--- src/rtl/countdown_4_if.sv ---
// Control/status bundle for the loadable down-counter.
// The master side is the controller; the slave side is the counter.
interface countdown_4_if #(
  parameter int unsigned WIDTH = 4
);
  logic             clear;
  logic             load;
  logic [WIDTH-1:0] load_val;
  logic             hold;
  logic [WIDTH-1:0] count;
  logic             busy;
  logic             done;

  modport master (
    output clear, load, load_val, hold,
    input  count, busy, done
  );

  modport slave (
    input  clear, load, load_val, hold,
    output count, busy, done
  );
endinterface

--- src/rtl/countdown_4.sv ---
// Loadable down-counter with a one-cycle done pulse at zero and optional auto-reload.
// Edge priority: clear, then load, then hold, then the per-state action.
module countdown_4 #(
  parameter int unsigned WIDTH       = 4,
  parameter bit          AUTO_RELOAD = 1'b0
) (
  input logic           clk,
  input logic           rst,
  countdown_4_if.slave  bus
);

  typedef enum logic [1:0] {
    IDLE = 2'd0,
    RUN  = 2'd1,
    DONE = 2'd2
  } state_t;

  state_t           state, state_n;
  logic [WIDTH-1:0] count_q, count_n;
  logic [WIDTH-1:0] reload_q, reload_n;

  always_ff @(posedge clk or posedge rst) begin
    if (rst) begin
      state    <= IDLE;
      count_q  <= '0;
      reload_q <= '0;
    end else begin
      state    <= state_n;
      count_q  <= count_n;
      reload_q <= reload_n;
    end
  end

  always_comb begin
    state_n  = state;
    count_n  = count_q;
    reload_n = reload_q;
    if (bus.clear) begin
      state_n = IDLE;
      count_n = '0;
    end else if (bus.load) begin
      reload_n = bus.load_val;
      count_n  = bus.load_val;
      state_n  = (bus.load_val != '0) ? RUN : DONE;
    end else begin
      unique case (state)
        IDLE: ;
        RUN: begin
          if (!bus.hold) begin
            // zero is never decremented; reaching one ends the run on this edge
            if (count_q != '0) count_n = count_q - WIDTH'(1);
            if (count_q <= WIDTH'(1)) state_n = DONE;
          end
        end
        DONE: begin
          if (AUTO_RELOAD && (reload_q != '0)) begin
            count_n = reload_q;
            state_n = RUN;
          end else begin
            state_n = IDLE;
          end
        end
        default: begin
          state_n = IDLE;
          count_n = '0;
        end
      endcase
    end
  end

  assign bus.count = count_q;
  assign bus.busy  = (state == RUN);
  assign bus.done  = (state == DONE);

endmodule

--- src/flat_wrapper.sv ---
// flat-port wrapper written by rule: the top's interface ports become plain ports
module countdown_4_flat 
#(
  parameter int unsigned WIDTH       = 4,
  parameter bit          AUTO_RELOAD = 1'b0
)
  (clk, rst, bus_clear, bus_load, bus_load_val, bus_hold, bus_count, bus_busy, bus_done);
  countdown_4_if #(.WIDTH(WIDTH)) bus_i ();
  input logic clk;
  input logic rst;
  input wire logic [$bits(bus_i.clear)-1:0] bus_clear;
  input wire logic [$bits(bus_i.load)-1:0] bus_load;
  input wire logic [$bits(bus_i.load_val)-1:0] bus_load_val;
  input wire logic [$bits(bus_i.hold)-1:0] bus_hold;
  output wire logic [$bits(bus_i.count)-1:0] bus_count;
  output wire logic [$bits(bus_i.busy)-1:0] bus_busy;
  output wire logic [$bits(bus_i.done)-1:0] bus_done;
  assign bus_i.clear = bus_clear;
  assign bus_i.load = bus_load;
  assign bus_i.load_val = bus_load_val;
  assign bus_i.hold = bus_hold;
  assign bus_count = bus_i.count;
  assign bus_busy = bus_i.busy;
  assign bus_done = bus_i.done;
  countdown_4 #(.WIDTH(WIDTH), .AUTO_RELOAD(AUTO_RELOAD)) u_core (.clk(clk), .rst(rst), .bus(bus_i));
endmodule
--- config.mk ---
export PLATFORM = asap7
export DESIGN_NAME = countdown_4_flat
export DESIGN_NICKNAME = d
export VERILOG_FILES = /design/src/rtl/countdown_4_if.sv /design/src/rtl/countdown_4.sv /design/src/flat_wrapper.sv
export SDC_FILE = /design/constraint.sdc
export NUM_CORES = 1
export LEC_CHECK = 0
export BUFFER_PORTS_ARGS = -buffer_cell BUFx2_ASAP7_75t_R
export CAP_MARGIN = 5
export CORE_AREA = 3 3 7.1 7.3
export CORNER = TC
export CTS_BUF_LIST = BUFx4_ASAP7_75t_R BUFx8_ASAP7_75t_R
export CTS_CLUSTER_DIAMETER = 40
export DETAILED_ROUTE_END_ITERATION = 12
export DIE_AREA = 0 0 10.1 10.3
export PLACE_DENSITY = 0.62
export SYNTH_ARGS = -nofsm -noshare
export SYNTH_HDL_FRONTEND = slang
export SYNTH_SLANG_ARGS = --single-unit
--- constraint.sdc ---
# times in ps, capacitances in fF
create_clock -name clk -period 460 [get_ports clk]
set_input_delay 23 -clock clk [delete_from_list [all_inputs] [get_ports clk]]
set_output_delay 23 -clock clk [all_outputs]
set_load 1 [all_outputs]
Word-level counts from Yosys, hierarchy flattened. Cells that the tools add are included.

Bits in registers: 6. Output and inout bits: 6.

Order comparisons: 1. Muxes and demuxes: 11. $add $sub $neg: 1. Reductions and logical operators: 6. Equality and inequality tests: 7.

Operator list (number): 4-bit 2-to-1 mux (4); 2-bit 2-to-1 mux (5); 4-bit by 3-bit inequality test with 1-bit output, second input constant (2); 4-bit one-hot mux with 2 select lines (1); 4-bit nonzero test (2); 3-bit AND reduction (2); 4-bit by 1-bit <= comparator with 1-bit output, second input constant (1); 4-bit inequality test, second input constant (1); 2-bit one-hot mux with 2 select lines (1); 4-bit by 1-bit subtractor with 4-bit output, second input constant (1); 3-bit by 1-bit inequality test with 1-bit output, second input constant (1); 3-bit inequality test, second input constant (1); 2-bit by 1-bit == test with 1-bit output, second input constant (1); 2-bit == test, second input constant (1); 2-bit zero test (1); 2-bit OR reduction (1).

Longest topological paths before layout. Gate-level depths: netlist of run 1.

Depth in word-level cells: 6. Depth in mapped cells: 4. Mapped depth without buffers: 4.

Worst setup path after synthesis of run 1. Ideal clock, no wire load.

Kind: register -> register. Start point: register u_core.count_q[0] (netlist: u_core.bus.count[0]). End point: register u_core.count_q[2] (netlist: u_core.bus.count[2]). Period minus slack after synthesis: 185.1 ps. Cell stages (with the launch flop): 5. Arrival time: 166.2 ps. Setup slack: 274.9 ps. Data required time: 441.2 ps. Path through: DFFASRHQNx1 AND2x2 XNOR2x1 AO221x1 OA21x2.

Word-level cells in the longest chain between the ends: 6.

RTL lines: start, declared (RTL line countdown_4.sv:19) `logic [WIDTH-1:0] count_q, count_n;`; start signal, assigned (RTL line countdown_4.sv:29) `count_q <= count_n;`; 4-bit by 1-bit subtractor with 4-bit output (RTL line countdown_4.sv:51) `if (count_q != '0) count_n = count_q - WIDTH'(1);`; 4-bit 2-to-1 mux (RTL line countdown_4.sv:51); 4-bit 2-to-1 mux (RTL line countdown_4.sv:49) `if (!bus.hold) begin`; 4-bit one-hot mux with 2 select lines (RTL line countdown_4.sv:46) `unique case (state)`; 4-bit 2-to-1 mux (RTL line countdown_4.sv:41) `end else if (bus.load) begin`; 4-bit 2-to-1 mux (RTL line countdown_4.sv:38) `if (bus.clear) begin`.

Parallel ways exist; a longest one is shown, timed or not. The select of a mux whose other input is x is not followed. A chain may end at the register's enable or synchronous reset.

Final worst setup path of run 1.
Start point: register u_core.state[0]. End point: output bus_busy.

Word-level cells in the longest chain between the ends: 1.

RTL lines: start, declared (RTL line countdown_4.sv:18) `state_t state, state_n;`; start signal, assigned (RTL line countdown_4.sv:28) `state <= state_n;`; 2-bit by 1-bit == test with 1-bit output (RTL line countdown_4.sv:72) `assign bus.busy = (state == RUN);`; end, declared (RTL line flat_wrapper.sv:16) `output wire logic [$bits(bus_i.busy)-1:0] bus_busy;`.

Every way passes these cells.

==> results of run 1 <==
==> through the flow <==
step / cell area, um^2 / worst slack [ps] / util (%) / total power, mW
floorplan: 6.02 / 275 / - / 0.0239
global placement: 7.92 / 267 / 48.3 / 0.0281
detailed placement: 7.92 / 268 / 48.3 / 0.0281
CTS: 8.30 / 265 / 50.6 / 0.0457
global route: 8.30 / 260 / 50.6 / 0.0472
finish: 8.30 / 265 / 50.6 / 0.0454
==> layer usage <==
layer	up-vias	GRT usage (%)	wire length [um]
M1	192	-	-
M2	247	2.59	38
M3	40	3.40	72
M4	18	1.41	20
M5	0	1.86	21
M6	0	0	0
M7	-	0	0
==> flip-flops by register name, summed over array words and instances, names as in the netlist <==
register and cells:
u_core.state 2, u_core.bus.count 4
==> cell type report <==
type / instances / area [um^2]
Clock buffer: 3 / 0.306
Sequential cell: 6 / 2.27
Fill cell: 100 / 8.11
Timing Repair Buffer: 15 / 1.09
Tap cell: 30 / 0.875
Tie cell: 6 / 0.262
Multi-Input combinational cell: 26 / 3.00
Inverter: 11 / 0.481
==> worst paths after layout <==
check,start,end,depth (start not counted)
max,u_core.state[0],bus_busy,3
min,rst,u_core.state[0],3
max reg2reg,u_core.bus.count[0],u_core.bus.count[2],4
min reg2reg,u_core.bus.count[3],u_core.bus.count[3],2
max in group asynchronous,rst,u_core.bus.count[1],3
min in group clk,bus_load_val[3],u_core.bus.count[3],2
==> power by group <==
group          total [mW]  switching (mW)  internal, mW
Clock              0.0174         0.00578        0.0116
Combinational      0.0138         0.00620       0.00762
Sequential         0.0142         0.00177        0.0124
==> placed cells by master (no fill, tap or decap), drive strengths merged <==
cell / synthesis / final
OA21: 3 / 3
BUF: 0 / 18
AND3: 3 / 3
DFFASRHQN: 6 / 6
TIEHI: 1 / 6
XNOR2: 2 / 2
OA22: 1 / 1
AO32: 4 / 4
AO221: 2 / 2
AND4: 1 / 1
AOI21: 1 / 1
AND2: 4 / 4
INV: 11 / 11
AO21: 2 / 2
OR4: 1 / 1
NOR2: 2 / 2
==> logic make-up (layout without fill, tap and decap cells) <==
logic type / after synthesis / count (layout) / share of synthesized area, %
buf+inv: 11 / 29 / 8.29
flops: 6 / 6 / 39.2
xor+xnor: 2 / 2 / 5.78
compound gates: 13 / 13 / 25.9
other cells: 1 / 6 / 0.754
simple gates: 11 / 11 / 20.1
==> worst max-delay path, delay by kind of cell, from the launching register on <==
family | cells | cell delay (ps)
flip-flops | 1 | 60
AND/OR/NAND/NOR | 1 | 24
buffers and inverters | 2 | 41
==> qor.csv, run 1 <==
metric,value,unit
max-slew violation count,0,
Top Ports,15,
Area Overhead vs Synth,43.0,%
final setup fails,0,
crit path cell chain,INVx1 -> AND2x2 -> BUFx2,
# DRC,0,
Worst EP required,437,ps
actual slew at the worst max-slew pin,53.7,ps
Slew headroom,83.2,%
RSZ-0062 raised after global routing,false,
Core ar.,16.4,um^2
post-DR wirelength/cell,1.58,um
I/O Buffers,14,
synthesized area,5.80,um^2
#FFs+latches synth,6,
Antenna Cells,0,
starting DRC count in detailed routing,12,
FMAX,5.14,GHz
Post-CTS Setup Inserts,0,
Final ANT Viol Nets,0,
Synth area leaders,"DFFASRHQNx1 39%, INVx1 8.3%, AO32x1 8.0%, AND2x2 6.0%, OA21x2 5.3%",
crit end category,output port,
Post-Syn Area per Cell,0.132,um^2
outcome,completed,
Nets,78,
P_leak,5.27,nW
clk_skew,1.35,ps
DP Cell Count,93,
period utilization,42.3,%
GR Overflow Total,0,
fin crit period,195,ps
vias per cell,5.12,
largest area contributor in the netlist,DFFASRHQNx1,
setup TNS,0,ps
Hold WS,3.48,ps
final hold vios,0,
Worst-Skew Late Latency,45,ps
Synthesis Warnings,1,
Num Clock Sinks,6,
most frequent cell after synthesis,INVx1,
Setup CP Type,flop to output port,
sequential element share of the synthesized area,39.2,%
num rows,15,
GRT Util Overall,1.86,%
Post-Synthesis Cells,44,
Placer Congestion,0.502,
ys async rst share,100,%
post-cts repair resize count,0,
total CTS buffers,3,
htree depth,1,
DRT Pass-1 Iters,2,
max-cap viol count,0,
startpoint class of the critical path,flop,
worst-path cell with the longest stage delay,DFFASRHQNx1,
die width,10.1,um
first-pass GRT wire length,230,um
Critical Path AT,172,ps
Worst R2R Setup Slack,266,ps
number of global-route vias before repair,466,
count of different cell masters after synthesis,18,
Main synth FF type,DFFASRHQNx1,
post-synth top area share,39.2,%
maximum VDD drop,0.000830,V
final wirelength,153,um
Initial Utilization,35.4,%
TritonCTS clock tree,done,
power per cell area,5470,mW/mm^2
Worst-path clk slew,12,ps
Die Ht,10.3,um
clock root buffer,BUFx4,
Crit path largest cell delay,60,ps
"top cells by count, synth","11 x INVx1, 6 x DFFASRHQNx1, 4 x AND2x2, 4 x AO32x1, 3 x OA21x2",
layout cell share with drive strength beyond 1,43.3,%
die area,104,um^2
# hold bufs at CTS,1,
Hold WC Path Type,input pin to asynchronous set/reset pin,
vias,497,
CTS max path bufs,2,
pin count of the biggest net entering global routing,8,
dpl hpwl,130,um
crit-path max FO,3,
post-route insts no fill,97,
No activity file was read; power rests on OpenSTA's default activity.
==> inputs of run 2 (changes only) <==
==> constraint.sdc (replaced) <==
# times in ps, capacitances in fF
create_clock -name clk -period 180 [get_ports clk]
set_input_delay 9 -clock clk [delete_from_list [all_inputs] [get_ports clk]]
set_output_delay 9 -clock clk [all_outputs]
set_load 1 [all_outputs]
==> run 2 against run 1 <==
Against the previous run:
- the run now ends with negative setup slack unresolved
- sequential power increased by 150%
- die area unchanged
- non-clock buffer count increased by 10
- clock-buffer cell count unchanged
- register-to-register slack got worse by 270 ps
- first-iteration DRC count increased by 100%
- worst hold slack improved by 3.6 ps
- final cell count increased by 10%
- worst setup slack got worse by 270 ps
- core utilization increased by 6.0 points
- via count increased by 8.5%
- critical endpoint unchanged
- largest power group is now combinational cells
==> qor.csv, run 2 (synthesis gave the netlist of run 1 again) <==
metric,value,unit,change
number of global-route vias before repair,563,,+21%
GR Overflow Total,0,,unchanged
post-route insts no fill,107,,+10%
Setup CP Type,flop to output port,,
actual slew at the worst max-slew pin,56.7,ps,+2.94 ps
starting DRC count in detailed routing,24,,+12
vias,539,,+8.5%
Placer Congestion,0.488,,-2.7%
Final WS setup,-7.56,ps,-273 ps
maximum VDD drop,0.00189,V,+130%
Final ANT Viol Nets,0,,unchanged
routed length on M2,41,um,+7.9%
max-cap viol count,0,,unchanged
crit end category,output port,,
final setup fails,6,,+6
Area Overhead vs Synth,60.0,%,
Slew headroom,82.3,%,-0.92 points
outcome,"finished, violations left",,
crit-path max FO,2,,-1
pin count of the biggest net entering global routing,8,,unchanged
power per cell area,13400,mW/mm^2,+150%
most frequent cells in the layout,"15 x BUFx2, 11 x INVx1, 9 x BUFx3",,
Hold WS,7.12,ps,+3.64 ps
Nets,88,,+13%
Worst-Skew Late Latency,45,ps,about the same
htree depth,1,,unchanged
total CTS buffers,3,,unchanged
Logic pwr share,36.4,%,+5.9 points
GRT Util Overall,1.96,%,+0.099 points
Initial Utilization,35.4,%,unchanged
"most common cell after layout, fill and taps aside",BUFx2,,
overall power,0.124,mW,+170%
clk_skew,1.15,ps,-0.197 ps
max-slew violation count,0,,unchanged
fin crit period,188,ps,
FMAX,5.33,GHz,
max reg flops,4,,unchanged
final wirelength,154,um,+0.65%
Die Ht,10.3,um,unchanged
Worst EP required,171,ps,-266 ps
Place WS,-8.78,ps,-277 ps
RSZ-0062 raised after global routing,true,,
vias per cell,5.04,,-1.7%
failing checks,negative setup slack,,
DRT Pass-1 Iters,3,,+1
die width,10.1,um,unchanged
layout cell share with drive strength beyond 1,50.6,%,+7.4 points
Core ar.,16.4,um^2,unchanged
final hold vios,0,,unchanged
CTS max path bufs,2,,unchanged
dpl hpwl,129,um,-1.1%
M4 WL,20,um,unchanged
period utilization,104,%,
switching power,0.0362,mW,+160%
sequential share of power,28.4,%,-2.8 points
TritonCTS clock tree,done,,
num rows,15,,unchanged
clock root buffer,BUFx4,,
clock power share,35.2,%,-3.1 points
# DRC,0,,unchanged
P_leak,6.78,nW,+29%
I/O Buffers,14,,unchanged
Internal Power,0.0883,mW,+180%
M3 WL,68,um,-5.6%
die area,104,um^2,unchanged
Sw Share,29.1,%,-1.2 points
post-DR wirelength/cell,1.44,um,-8.8%
Num Clock Sinks,6,,unchanged
Top Ports,15,,unchanged
Hold WC Path Type,input pin to asynchronous set/reset pin,,
first-pass GRT wire length,253,um,+10%
startpoint class of the critical path,flop,,
Worst-path clk slew,12,ps,about the same
Critical Path AT,179,ps,+7 ps
DP Cell Count,97,,+4.3%
Antenna Cells,0,,unchanged
[run 2: changes by cell type in the layout (fill, tap and decap cells not counted), sizes merged]
cell,previous run,this run
BUF,18,28
[run 2: timing repair]
action / 4_1_cts / 5_1_grt
resized for setup: 4 / 1
pin swaps: 4 / 0
endpoints found under the hold margin: 9 / 0
endpoints found under the setup margin: 6 / 8
gates cloned: 0 / 0
hold buffers: 4 / 0
setup buffers: 1 / 2
[run 2: worst paths after layout]
check	endpoint	startpoint	cells past startpoint	slack (ps)
setup / recovery	bus_busy	u_core.state[0]	4	-8
hold / removal	u_core.bus.count[0]	rst	4	7
setup reg to reg	u_core.bus.count[2]	u_core.bus.count[1]	4	-4
hold reg to reg	u_core.bus.count[3]	u_core.bus.count[3]	2	80
max in group asynchronous	u_core.state[1]	rst	4	160
min in group clk	u_core.bus.count[0]	bus_load_val[0]	3	8
[run 2: per-layer routing]
metal,part of all wire (%),global-route usage (%)
M6,0,0
M2,27,3.09
M3,44,3.23
M7,0,0
M5,16,1.86
M4,13,1.65
[run 2: area by class of cell]
cell class	count	area (um^2)
sequential	6	2.27
tap	30	0.875
timing repair buffer	25	2.03
fill	90	7.12
multi-input combinational	26	3.06
clock buffer	3	0.306
tie	6	0.262
inverter	11	0.481
[run 2: power groups by stage]
stage               sequential [mW]  clock [mW]  combinational, mW
finish                       0.0353      0.0438             0.0454
global route                 0.0357      0.0455             0.0480
floorplan                    0.0362           0             0.0248
detailed placement           0.0360           0             0.0397
CTS                          0.0353      0.0440             0.0434
global placement             0.0359           0             0.0400
[run 2: critical path, stage by stage (launching register included)]
cell and delay, ps:
DFFASRHQNx1 60, INVx1 18, BUFx3 22, AND2x4 18
BUFx6f 14
[run 2: per-stage QoR]
stage	util [%]	TNS, ps	instance area [um^2]
finish	56.6	-20.2	9.29
floorplan	-	-8.04	6.02
detailed placement	50.4	-27.0	8.27
CTS	55.5	-24.7	9.10
global route	56.6	-55.4	9.29
global placement	50.4	-22.1	8.27
